`src/rtl/regbus_pkg.sv`:
```
// Shared types and constants for the register-transfer controller.
// REG_XFER_SWAP_EN adds the RD2/WR2 states used by the SWAP command.
package regbus_pkg;

    localparam int XLEN      = 32;
    localparam int REG_IDX_W = 5;

    localparam logic [XLEN-1:0]      WORD_ZERO = {XLEN{1'b0}};
    localparam logic [REG_IDX_W-1:0] IDX_ZERO  = {REG_IDX_W{1'b0}};

    typedef enum logic [1:0] {
        OP_MOVE  = 2'b00,
        OP_LOADI = 2'b01,
        OP_READ  = 2'b10,
        OP_SWAP  = 2'b11
    } op_e;

`ifdef REG_XFER_SWAP_EN
    typedef enum logic [2:0] {
        ST_IDLE = 3'd0,
        ST_RD   = 3'd1,
        ST_GAP  = 3'd2,
        ST_WR   = 3'd3,
        ST_RSP  = 3'd4,
        ST_RD2  = 3'd5,
        ST_WR2  = 3'd6
    } state_e;
`else
    typedef enum logic [2:0] {
        ST_IDLE = 3'd0,
        ST_RD   = 3'd1,
        ST_GAP  = 3'd2,
        ST_WR   = 3'd3,
        ST_RSP  = 3'd4
    } state_e;
`endif

    // Without SWAP, op 11 is a NOP that spends one quiet cycle in GAP.
    function automatic state_e first_state(op_e op);
        case (op)
            OP_MOVE:  return ST_RD;
            OP_READ:  return ST_RD;
            OP_LOADI: return ST_WR;
`ifdef REG_XFER_SWAP_EN
            OP_SWAP:  return ST_RD;
`else
            OP_SWAP:  return ST_GAP;
`endif
            default:  return ST_IDLE;
        endcase
    endfunction

endpackage

```
`src/rtl/reg_xfer_ctrl.sv`:
```
// Register-file bus initiator: MOVE / LOADI / READ and op 11 (SWAP when
// REG_XFER_SWAP_EN is defined, otherwise NOP). All outputs are flops.
module reg_xfer_ctrl
    import regbus_pkg::*;
(
    input  logic                 clk,
    input  logic                 rst,
    input  logic                 cmd_valid,
    output logic                 cmd_ready,
    input  logic [1:0]           cmd_op,
    input  logic [REG_IDX_W-1:0] cmd_rs,
    input  logic [REG_IDX_W-1:0] cmd_rd,
    input  logic [XLEN-1:0]      cmd_imm,
    output logic                 rsp_valid,
    input  logic                 rsp_ready,
    output logic [XLEN-1:0]      rsp_data,
    input  logic [XLEN-1:0]      bus_in,
    output logic [XLEN-1:0]      bus_out,
    output logic                 bus_oe,
    output logic [REG_IDX_W-1:0] reg_idx,
    output logic                 reg_en,
    output logic                 reg_write,
    output logic                 busy
);

    state_e                 state_q, state_d;
    op_e                    op_q, op_d;
    logic [REG_IDX_W-1:0]   rs_q, rs_d, rd_q, rd_d;
    logic [XLEN-1:0]        hold_q, hold_d;
`ifdef REG_XFER_SWAP_EN
    logic [XLEN-1:0]        hold2_q, hold2_d;
`endif

    logic                   cmd_ready_q, cmd_ready_d;
    logic                   busy_q, busy_d;
    logic                   reg_en_q, reg_en_d;
    logic                   reg_write_q, reg_write_d;
    logic                   bus_oe_q, bus_oe_d;
    logic [REG_IDX_W-1:0]   reg_idx_q, reg_idx_d;
    logic [XLEN-1:0]        bus_out_q, bus_out_d;
    logic                   rsp_valid_q, rsp_valid_d;
    logic [XLEN-1:0]        rsp_data_q, rsp_data_d;

    // Next-state and operand capture.
    always_comb begin
        state_d = state_q;
        op_d    = op_q;
        rs_d    = rs_q;
        rd_d    = rd_q;
        hold_d  = hold_q;
`ifdef REG_XFER_SWAP_EN
        hold2_d = hold2_q;
`endif
        case (state_q)
            ST_IDLE: begin
                if (cmd_valid && cmd_ready_q) begin
                    op_d    = op_e'(cmd_op);
                    rs_d    = cmd_rs;
                    rd_d    = cmd_rd;
                    state_d = first_state(op_e'(cmd_op));
                    if (op_e'(cmd_op) == OP_LOADI) begin
                        hold_d = cmd_imm;
                    end else begin
                        hold_d = hold_q;
                    end
                end else begin
                    state_d = ST_IDLE;
                end
            end
            ST_RD: begin
                hold_d = bus_in;
                if (op_q == OP_READ) begin
                    state_d = ST_RSP;
`ifdef REG_XFER_SWAP_EN
                end else if (op_q == OP_SWAP) begin
                    state_d = ST_RD2;
`endif
                end else begin
                    state_d = ST_GAP;
                end
            end
`ifdef REG_XFER_SWAP_EN
            ST_RD2: begin
                hold2_d = bus_in;
                state_d = ST_GAP;
            end
            ST_WR2: begin
                state_d = ST_IDLE;
            end
`endif
            ST_GAP: begin
                // GAP leaves the bus undriven so a read never abuts a write.
                if (op_q == OP_MOVE) begin
                    state_d = ST_WR;
`ifdef REG_XFER_SWAP_EN
                end else if (op_q == OP_SWAP) begin
                    state_d = ST_WR;
`endif
                end else begin
                    state_d = ST_IDLE;
                end
            end
            ST_WR: begin
`ifdef REG_XFER_SWAP_EN
                if (op_q == OP_SWAP) begin
                    state_d = ST_WR2;
                end else begin
                    state_d = ST_IDLE;
                end
`else
                state_d = ST_IDLE;
`endif
            end
            ST_RSP: begin
                if (rsp_ready) begin
                    state_d = ST_IDLE;
                end else begin
                    state_d = ST_RSP;
                end
            end
            default: begin
                state_d = ST_IDLE;
            end
        endcase
    end

    // Output decode of the upcoming state, so every port comes from a flop.
    always_comb begin
        cmd_ready_d = (state_d == ST_IDLE);
        busy_d      = (state_d != ST_IDLE);
        reg_en_d    = 1'b0;
        reg_write_d = 1'b0;
        bus_oe_d    = 1'b0;
        reg_idx_d   = IDX_ZERO;
        bus_out_d   = WORD_ZERO;
        rsp_valid_d = 1'b0;
        rsp_data_d  = WORD_ZERO;
        case (state_d)
            ST_RD: begin
                reg_en_d  = 1'b1;
                reg_idx_d = rs_d;
            end
            ST_WR: begin
                bus_oe_d    = 1'b1;
                reg_write_d = 1'b1;
                reg_idx_d   = rd_d;
                bus_out_d   = hold_d;
            end
`ifdef REG_XFER_SWAP_EN
            ST_RD2: begin
                reg_en_d  = 1'b1;
                reg_idx_d = rd_d;
            end
            ST_WR2: begin
                bus_oe_d    = 1'b1;
                reg_write_d = 1'b1;
                reg_idx_d   = rs_d;
                bus_out_d   = hold2_d;
            end
`endif
            ST_RSP: begin
                rsp_valid_d = 1'b1;
                rsp_data_d  = hold_d;
            end
            default: begin
                reg_en_d = 1'b0;
            end
        endcase
    end

    // State, operand and output registers.
    always_ff @(posedge clk or negedge rst) begin
        if (!rst) begin
            state_q     <= ST_IDLE;
            op_q        <= OP_MOVE;
            rs_q        <= IDX_ZERO;
            rd_q        <= IDX_ZERO;
            hold_q      <= WORD_ZERO;
`ifdef REG_XFER_SWAP_EN
            hold2_q     <= WORD_ZERO;
`endif
            cmd_ready_q <= 1'b0;
            busy_q      <= 1'b0;
            reg_en_q    <= 1'b0;
            reg_write_q <= 1'b0;
            bus_oe_q    <= 1'b0;
            reg_idx_q   <= IDX_ZERO;
            bus_out_q   <= WORD_ZERO;
            rsp_valid_q <= 1'b0;
            rsp_data_q  <= WORD_ZERO;
        end else begin
            state_q     <= state_d;
            op_q        <= op_d;
            rs_q        <= rs_d;
            rd_q        <= rd_d;
            hold_q      <= hold_d;
`ifdef REG_XFER_SWAP_EN
            hold2_q     <= hold2_d;
`endif
            cmd_ready_q <= cmd_ready_d;
            busy_q      <= busy_d;
            reg_en_q    <= reg_en_d;
            reg_write_q <= reg_write_d;
            bus_oe_q    <= bus_oe_d;
            reg_idx_q   <= reg_idx_d;
            bus_out_q   <= bus_out_d;
            rsp_valid_q <= rsp_valid_d;
            rsp_data_q  <= rsp_data_d;
        end
    end

    assign cmd_ready = cmd_ready_q;
    assign busy      = busy_q;
    assign reg_en    = reg_en_q;
    assign reg_write = reg_write_q;
    assign bus_oe    = bus_oe_q;
    assign reg_idx   = reg_idx_q;
    assign bus_out   = bus_out_q;
    assign rsp_valid = rsp_valid_q;
    assign rsp_data  = rsp_data_q;

endmodule

```
`config.mk`:
```
export PLATFORM = asap7
export DESIGN_NAME = reg_xfer_ctrl
export DESIGN_NICKNAME = d
export VERILOG_FILES = /design/src/rtl/regbus_pkg.sv /design/src/rtl/reg_xfer_ctrl.sv
export SDC_FILE = /design/constraint.sdc
export NUM_CORES = 1
export LEC_CHECK = 0
export ABC_AREA = 1
export BUFFER_PORTS_ARGS = -buffer_cell BUFx2_ASAP7_75t_R
export CAP_MARGIN = 5
export CORE_UTILIZATION = 50
export CORNER = BC
export CTS_CLUSTER_SIZE = 40
export DETAILED_ROUTE_END_ITERATION = 10
export PLACE_DENSITY = 0.85
export SYNTH_ARGS = -nofsm -noshare
export SYNTH_HDL_FRONTEND = slang
export SYNTH_SLANG_ARGS = --single-unit
export TNS_END_PERCENT = 5
```
`constraint.sdc`:
```
# times in ps, capacitances in fF
create_clock -name clk -period 280 [get_ports clk]
set_input_delay 70 -clock clk [delete_from_list [all_inputs] [get_ports clk]]
set_output_delay 70 -clock clk [all_outputs]
set_load 0.5 [all_outputs]
```
==> impl_metrics.env, run 1 <==
export IMPL_drive_gt1_share_pct=32.4
export IMPL_ys_seq_area_share_pct=53.5
export IMPL_rsz0062_at_grt="false"
export IMPL_cts_tree="built"
export IMPL_fmax_mhz=3740
export IMPL_worstSetupPathType="register to register"
export IMPL_htreeDepth=4
export IMPL_peakVddDrop_mv=9.57
export IMPL_crit_path_max_incr_delay_ps=65
export IMPL_cts_setup_buffers=0
export IMPL_synth_fa_ha_area_share_pct=0
export IMPL_slowest_stage="DFFASRHQNx1"
export IMPL_start_util_pct=50.4
export IMPL_cts_root_buf="BUFx4"
export IMPL_gp_congestion=0.534
export IMPL_finalHoldViolCount=0
export IMPL_setup_tns_ps=0
export IMPL_clock_sinks=120
export IMPL_viasPerCell=5.76
export IMPL_syn_to_final_growth_pct=28.2
export IMPL_first_pass_iters=3
export IMPL_die_y_um=15.0
export IMPL_core_um2=169
export IMPL_drtIter0Drc=83
export IMPL_critPathBufInv=2
export IMPL_leakage_nw=50.3
export IMPL_synth_comb_area_leader="simple AND/OR/NAND/NOR gates"
export IMPL_sw_frac_of_total_pct=40.7
export IMPL_synth_largest_area_cell="DFFASRHQNx1"
export IMPL_wl_per_cell_um=1.67
export IMPL_synth_compound_area_share_pct=11.1
export IMPL_clockBufferDepth=2
export IMPL_io_pins=155
export IMPL_setup_violations=0
export IMPL_grt_overflow_total=0
export IMPL_powerDensity_mw_per_mm2=28900
export IMPL_route_detailed_drc=0
export IMPL_port_buffers=154
export IMPL_switchingPower_mw=1.28
export IMPL_die_area_um2=226
export IMPL_ant_nets=0
export IMPL_fp_row_count=48
export IMPL_synth_cell_area_um2=85.1
export IMPL_final_common_cell="BUFx2"
export IMPL_synthCells=580
export IMPL_yosysUniqueCellTypes=25
export IMPL_synth_xor_area_share_pct=0
export IMPL_hpwlAfterDp_um=1180
export IMPL_yosys_area_share_simple_pct=24.6
export IMPL_wl_m4_um=152
export IMPL_arrival_ps=312
export IMPL_relSlewSlack_pct=42.4
export IMPL_ff_latch_area_um2=45.5
export IMPL_maxCapViolCount=0
export IMPL_pwr_share_seq_pct=28.5
export IMPL_grt_total_usage_pct=9.12
export IMPL_finalMaxSlewViolations=0
export IMPL_cpLargestDelayFamily="simple AND/OR/NAND/NOR gates"
export IMPL_clk_latency_ps=61
export IMPL_num_antenna_cells=0
export IMPL_synth_area_leaders="DFFASRHQNx1 53%, NOR2x1 7.5%, INVx1 6.8%"
export IMPL_synth_ff_type="DFFASRHQNx1"
export IMPL_worstPathRequired_ps=324
export IMPL_clkTransAtPathRegs_ps=10
export IMPL_nNetsFinal=939
export IMPL_cts_resized=0
export IMPL_synthArstFlopShare_pct=100
export IMPL_clockPowerShare_pct=25.7
export IMPL_status="completed"
export IMPL_worstSetupStartpointType="register"
export IMPL_yosysWarnings=1
export IMPL_vias=5570
export IMPL_syn_avg_cell_area_um2=0.147
export IMPL_period_share_pct=95.5
export IMPL_die_x_um=15.0
export IMPL_fin_crit_ps=267
export IMPL_fillers=882
export IMPL_grt_pass1_wl_um=2610
export IMPL_synth_top_area_share_pct=53.5
export IMPL_crit_path_cell_trace="AND2x4, BUFx6f, AND3x1, AO21x1, NOR2x1, INVx1"
export IMPL_tightest_slew_ps=184
export IMPL_postLayoutCoreUtil_pct=64.7
export IMPL_multi_input_area_um2=30.4
export IMPL_whs_ps=12.7
export IMPL_final_cell_mix="154 x BUFx2, 132 x INVx1, 120 x DFFASRHQNx1, 120 x TIEHIx1, 73 x NOR2x1"
export IMPL_grt_pass1_vias=5498
export IMPL_power_frac_comb_pct=45.8
export IMPL_ctsHoldBuffers=0
export IMPL_synth_seq_cells=120
export IMPL_critPathMaxFanout=64
export IMPL_cts_inserted_buffers=17
export IMPL_m2Wirelength_um=527
export IMPL_cp_end_kind="register"
export IMPL_finalWirelength_um=1620
export IMPL_route_m3_wl_um=840
export IMPL_finClkSkew_ps=3.34
export IMPL_internal_power_mw=1.87
export IMPL_grt_max_degree=65
export IMPL_hold_class="primary input to asynchronous set/reset pin"
==> power groups by stage <==
stage | combinational (mW) | sequential [mW] | clock (mW)
floorplan | 1.24 | 0.893 | 0
global placement | 1.43 | 0.907 | 0
detailed placement | 1.44 | 0.910 | 0
CTS | 1.45 | 0.900 | 0.818
global route | 1.51 | 0.908 | 0.843
finish | 1.44 | 0.899 | 0.812
==> logic make-up after synthesis <==
family | after synthesis
AOI/OAI and AO/OA | 89
buffers and inverters | 169
DFF | 120
other | 1
and+or+nand+nor | 201
==> metrics by stage <==
| stage | setup WS (ps) | area (µm²) | power [mW] | cells |
|---|---|---|---|---|
| floorplan | 74.7 | 90.3 | 2.13 | 699 |
| global placement | 40.4 | 103 | 2.33 | 936 |
| detailed placement | 37.5 | 103 | 2.35 | 936 |
| CTS | 39.7 | 109 | 3.17 | 967 |
| global route | 22.9 | 109 | 3.26 | 967 |
| finish | 12.6 | 109 | 3.16 | 967 |
==> layer usage <==
layer / share of wire, % / vias to the layer above / track usage (%)
M3: 52 / 325 / 18.9
M6: 0 / 0 / 0
M7: 0 / - / 0
M4: 9.4 / 108 / 3.51
M1: - / 2156 / -
M5: 5.9 / 0 / 3.88
M2: 33 / 2981 / 18.5
==> cell usage after synthesis, drive strengths merged (12+ instances only) <==
library cell / n
DFFASRHQN: 120
AO21: 33
INV: 138
NOR2: 105
AOI21: 32
BUF: 31
AND2: 35
NAND2: 12
OAI21: 23
AND3: 33
NAND3: 13
==> final cells by class <==
| class | instances | share of cell area [%] |
|---|---|---|
| repair buffers | 172 | 12.1 |
| tie cells | 120 | 4.81 |
| multi-input cells | 290 | 27.8 |
| inverters | 138 | 5.64 |
| clock buffers | 28 | 5.08 |
| clock inverters | 3 | 0.214 |
| well taps | 96 | 2.57 |
| flip-flops and latches | 120 | 41.7 |
==> state kept, by name (all words and copies together) (netlist names), 2 cells and up <==
signal    cells
rs_q          5
hold_q       32
rd_q          5
rsp_data     32
reg_idx       5
op_q          2
bus_out      32
state_q       2
==> worst paths after layout <==
kind / startpoint / to / slack (ps) / depth (start not counted)
max: rsp_valid / hold_q[22] / 13 / 6
min: rst / rsp_data[14] / 13 / 1
max reg2reg: rsp_valid / hold_q[22] / 13 / 6
min reg2reg: rs_q[2] / rs_q[2] / 45 / 3
max in group asynchronous: rst / bus_out[8] / 182 / 2
min in group clk: cmd_rs[1] / rs_q[1] / 23 / 3
Note: power is estimated with default switching activity, not from simulation.
==> inputs of run 2 (changes only) <==
ABC_AREA = not set   (was 1)
CAP_MARGIN = 30   (was 5)
CORE_UTILIZATION = 30   (was 50)
PLACE_DENSITY = 0.61   (was 0.85)
==> run 2 against run 1 <==
Net effect: clock skew is 0.65 ps higher; combinational power fell by 28%; die area up 40%; register-to-register slack improved by 52 ps; fmax is 20% higher; wire length is 4.6% higher; clock power down 16%; non-clock buffer count is 3 lower; worst hold slack better by 7.9 ps; highest routed layer unchanged.
==> impl_metrics.env, run 2 <==
export IMPL_fmax_mhz=4480
export IMPL_die_x_um=17.8
export IMPL_ctsHoldBuffers=0
export IMPL_die_area_um2=318
export IMPL_multi_input_area_um2=23.9
export IMPL_finalHoldViolCount=0
export IMPL_grt_pass1_vias=4976
export IMPL_synthArstFlopShare_pct=100
export IMPL_crit_path_cell_trace="INVx1, BUFx2"
export IMPL_cts_setup_buffers=0
export IMPL_synth_top_area_share_pct=58.1
export IMPL_viasPerCell=5.78
export IMPL_core_um2=247
export IMPL_ys_top_cells_by_count="118 x INVx1, 115 x DFFASRHQNx1, 98 x OA21x2"
export IMPL_worstSetupStartpointType="register"
export IMPL_hold_class="primary input to asynchronous set/reset pin"
export IMPL_clockPowerShare_pct=26.9
export IMPL_powerDensity_mw_per_mm2=25800
export IMPL_final_common_cell="BUFx2"
export IMPL_vias=5176
export IMPL_wl_per_cell_um=1.89
export IMPL_internal_power_mw=1.70
export IMPL_finalMaxSlewViolations=0
export IMPL_drtIter0Drc=70
export IMPL_io_pins=155
export IMPL_grt_total_usage_pct=6.62
export IMPL_route_detailed_drc=0
export IMPL_yosysMostFrequentCell="INVx1"
export IMPL_ff_latch_area_um2=43.6
export IMPL_cts_inserted_buffers=17
export IMPL_fin_crit_ps=223
export IMPL_grt_pass1_wl_um=2610
export IMPL_clk_latency_ps=61
export IMPL_gp_congestion=0.524
export IMPL_peakVddDrop_mv=6.02
export IMPL_rsz0062_at_grt="false"
export IMPL_dp_cells=864
export IMPL_yosysUniqueCellTypes=25
export IMPL_hpwlAfterDp_um=1200
export IMPL_synth_seq_cells=115
export IMPL_nNetsFinal=847
export IMPL_htreeDepth=4
export IMPL_cts_root_buf="BUFx4"
export IMPL_ys_seq_area_share_pct=58.1
export IMPL_syn_to_final_growth_pct=31.3
export IMPL_clkTransAtPathRegs_ps=11
export IMPL_start_util_pct=30.4
export IMPL_critPathMaxFanout=8
export IMPL_cts_tree="built"
export IMPL_worstSetupPathType="register to output pin"
export IMPL_power_frac_comb_pct=40.5
export IMPL_port_buffers=154
export IMPL_first_pass_iters=4
export IMPL_clock_sinks=115
export IMPL_setup_violations=0
export IMPL_synthCells=492
export IMPL_synth_cell_area_um2=75.1
export IMPL_finClkSkew_ps=3.99
export IMPL_status="completed"
export IMPL_relSlewSlack_pct=63.5
export IMPL_grt_max_degree=46
export IMPL_slowest_stage="DFFASRHQNx1"
export IMPL_crit_path_max_incr_delay_ps=45
export IMPL_fillers=1284
export IMPL_instances_no_fill=896
export IMPL_die_y_um=17.8
export IMPL_synth_area_leaders="DFFASRHQNx1 58%, OA21x2 13%, INVx1 6.9%"
export IMPL_final_cell_mix="154 x BUFx2, 118 x INVx1, 115 x DFFASRHQNx1, 115 x TIEHIx1, 98 x OA21x2"
export IMPL_worstPathRequired_ps=210
export IMPL_clockBufferDepth=2
export IMPL_grt_overflow_total=0
export IMPL_pwr_share_seq_pct=32.5
export IMPL_fp_row_count=58
export IMPL_yosysWarnings=1
export IMPL_whs_ps=20.6
export IMPL_maxCapViolCount=0
export IMPL_cp_end_kind="output pin"
export IMPL_leakage_nw=47.6
export IMPL_finalWirelength_um=1690
export IMPL_design_area_um2=98.6
export IMPL_synth_largest_area_cell="DFFASRHQNx1"
export IMPL_synth_ff_type="DFFASRHQNx1"
export IMPL_drive_gt1_share_pct=47.1
export IMPL_cts_resized=0
export IMPL_sw_frac_of_total_pct=33.3
export IMPL_setup_tns_ps=0
export IMPL_postLayoutCoreUtil_pct=39.9
export IMPL_num_antenna_cells=0
export IMPL_place_area_um2=93.7
export IMPL_arrival_ps=153
export IMPL_period_share_pct=79.7
export IMPL_ant_nets=0
export IMPL_syn_avg_cell_area_um2=0.153
export IMPL_switchingPower_uw=847
export IMPL_tightest_slew_ps=117
run 2: cell families after synthesis:
logic type | synth area share (%)
DFF | 58.1
and+or+nand+nor | 10.9
AOI/OAI and AO/OA | 21.0
other | 0.0583
buffers and inverters | 10.0
run 2: metal layers:
layer  track usage (%)  part of all wire (%)  vias to the layer above  routed length, µm
M3                12.2                    46                      275                781
M1                   -                     -                     1990                  -
M2                15.2                    40                     2821                682
M4                3.14                   9.3                       90                157
M5                2.21                   4.1                        0                 70
M6                   0                     0                        0                  0
M7                   0                     0                        -                  0
run 2: layout make-up:
type                    instances  share of cell area [%]
tie cells                     115                    5.10
well taps                     116                    3.43
clock inverters                12                   0.976
inverters                     118                    5.24
clock buffers                  20                    3.91
multi-input cells             231                    24.3
repair buffers                169                    12.9
flip-flops and latches        115                    44.2
run 2: final timing paths:
| kind | startpoint | to | slack [ps] | depth (start not counted) |
|---|---|---|---|---|
| max in group asynchronous | rst | bus_out[7] | 187 | 2 |
| min | rst | bus_out[18] | 21 | 1 |
| min reg2reg | rd_q[2] | rd_q[2] | 38 | 1 |
| max reg2reg | rsp_valid | rsp_data[14] | 65 | 6 |
| max | cmd_ready | cmd_ready | 57 | 2 |
| min in group clk | cmd_rs[4] | reg_idx[4] | 24 | 2 |
run 2: worst max-delay path: cells and delay by family (launching register included):
family	cells	cell delay, ps
buf+inv	2	47
flops	1	45
run 2: power by group through the flow:
stage / logic [mW] / registers (mW) / clock network, mW
2_1_floorplan: 0.850 / 0.828 / 0
3_3_place_gp: 1.04 / 0.839 / 0
3_5_place_dp: 1.04 / 0.839 / 0
4_1_cts: 1.04 / 0.830 / 0.695
5_1_grt: 1.10 / 0.837 / 0.716
6_report: 1.03 / 0.828 / 0.686
run 2: per-stage QoR:
| step | setup slack, ps | power, mW |
|---|---|---|
| floorplan | 88.4 | 1.68 |
| global placement | 61.4 | 1.88 |
| detailed placement | 60.3 | 1.88 |
| CTS | 56.8 | 2.57 |
| global route | 52.0 | 2.65 |
| finish | 57.0 | 2.55 |
==> inputs of run 3 (changes only) <==
ABC_AREA = 1   (was not set)
PLACE_DENSITY = 0.6   (was 0.61)
clock period = 220 ps   (was 280 ps; I/O delays follow)
==> run 3 against run 2 <==
Net effect: setup slack got worse by 49 ps; sequential cell count grew 5; cell area increased by 12%; die area up 12%; worst hold slack worse by 16 ps; clock-buffer cell count is the same; combinational power up 85%; non-clock buffer count rose by 18; clock power is 34% higher; critical path depth did not move; via count grew 9.6%.
==> impl_metrics.env, run 3 (synthesized netlist as in run 1, its figures left out) <==
export IMPL_m2Wirelength_um=708
export IMPL_syn_to_final_growth_pct=30.3
export IMPL_finalWirelength_um=1840
export IMPL_tightest_slew_ps=114
export IMPL_wl_m4_um=133
export IMPL_vias=5673
export IMPL_worstPathRequired_ps=165
export IMPL_final_common_cell="BUFx2"
export IMPL_finalMaxSlewViolations=0
export IMPL_cts_tree="built"
export IMPL_hpwlAfterDp_um=1400
export IMPL_num_antenna_cells=0
export IMPL_clockBufferDepth=2
export IMPL_cts_root_buf="BUFx4"
export IMPL_gp_congestion=0.537
export IMPL_status="completed"
export IMPL_relSlewSlack_pct=64.5
export IMPL_drive_gt1_share_pct=33.6
export IMPL_clk_latency_ps=62
export IMPL_die_x_um=18.8
export IMPL_maxCapViolCount=0
export IMPL_route_m3_wl_um=913
export IMPL_period_share_pct=96.3
export IMPL_clkTransAtPathRegs_ps=13
export IMPL_clock_sinks=120
export IMPL_finClkSkew_ps=4.48
export IMPL_peakVddDrop_mv=7.47
export IMPL_fp_row_count=62
export IMPL_core_um2=281
export IMPL_first_pass_iters=4
export IMPL_start_util_pct=30.3
export IMPL_leakage_nw=51.1
export IMPL_grt_max_degree=43
export IMPL_io_pins=155
export IMPL_fin_crit_ps=212
export IMPL_rsz0062_at_grt="false"
export IMPL_htreeDepth=4
export IMPL_cts_resized=0
export IMPL_design_area_um2=111
export IMPL_critPathMaxFanout=6
export IMPL_setup_tns_ps=0
export IMPL_worstSetupPathType="register to output pin"
export IMPL_grt_total_usage_pct=6.52
export IMPL_fillers=1443
export IMPL_postLayoutCoreUtil_pct=39.4
export IMPL_die_area_um2=355
export IMPL_hold_class="primary input to asynchronous set/reset pin"
export IMPL_whs_ps=4.84
export IMPL_cts_setup_buffers=0
export IMPL_worstSetupStartpointType="register"
export IMPL_finalHoldViolCount=0
export IMPL_setup_violations=0
export IMPL_place_area_um2=106
export IMPL_ctsHoldBuffers=0
export IMPL_arrival_ps=157
export IMPL_viasPerCell=5.61
export IMPL_cts_inserted_buffers=17
export IMPL_route_detailed_drc=0
export IMPL_die_y_um=18.8
export IMPL_fmax_mhz=4720
export IMPL_port_buffers=154
export IMPL_grt_overflow_total=0
export IMPL_ant_nets=0
export IMPL_wl_per_cell_um=1.82
export IMPL_final_cell_mix="153 x BUFx2, 132 x INVx1, 120 x DFFASRHQNx1, 120 x TIEHIx1, 73 x NOR2x1"
export IMPL_nNetsFinal=954
export IMPL_grt_pass1_vias=5585
export IMPL_grt_pass1_wl_um=2890
export IMPL_drtIter0Drc=87
export IMPL_p_total_mw=3.97
export IMPL_cp_end_kind="output pin"
export IMPL_powerDensity_mw_per_mm2=35800
## run 3: path summary, 6_finish.rpt
| check | from | endpoint | slack, ps | cells after the start |
|---|---|---|---|---|
| worst max-delay path | rsp_valid | rsp_valid | 8 | 2 |
| worst min-delay path | rst | rsp_data[14] | 5 | 1 |
| worst max register to register | rsp_valid | bus_out[0] | 9 | 7 |
| worst min register to register | rs_q[3] | rs_q[3] | 45 | 3 |
| max in group asynchronous | rst | hold_q[13] | 137 | 2 |
| min in group clk | cmd_rd[3] | rd_q[3] | 7 | 3 |
## run 3: layer usage
layer | track usage (%) | vias to the layer above | share of wire [%]
M4 | 2.43 | 103 | 7.2
M6 | 0 | 0 | 0
M2 | 13.8 | 3083 | 38
M1 | - | 2187 | -
M3 | 13.2 | 300 | 50
M7 | 0 | - | 0
M5 | 2.46 | 0 | 4.7
## run 3: cell type report
class	instances	area [µm²]	area share [%]
Clock buffer	20	3.95	3.56
Clock inverter	12	1.30	1.17
Inverter	138	6.15	5.55
Multi-Input combinational cell	290	30.4	27.4
Sequential cell	120	45.5	41.0
Tap cell	124	3.62	3.26
Tie cell	120	5.25	4.74
Timing Repair Buffer	187	14.7	13.3
## run 3: power breakdown
group          internal, mW  switching (mW)  leakage, nW
combinational         0.707            1.21         33.8
sequential             1.02           0.124         12.7
clock                 0.534           0.386         4.57
## run 3: through the flow
step	cells	setup WS [ps]
4_1_cts	1011	6.44
3_3_place_gp	979	14.3
3_5_place_dp	979	12.9
5_1_grt	1011	1.53
2_1_floorplan	699	14.7
6_report	1011	8.15
## run 3: critical path, stage by stage, from the launching register on
cell,delay (ps)
DFFASRHQNx1,64
INVx1,15
BUFx2,16
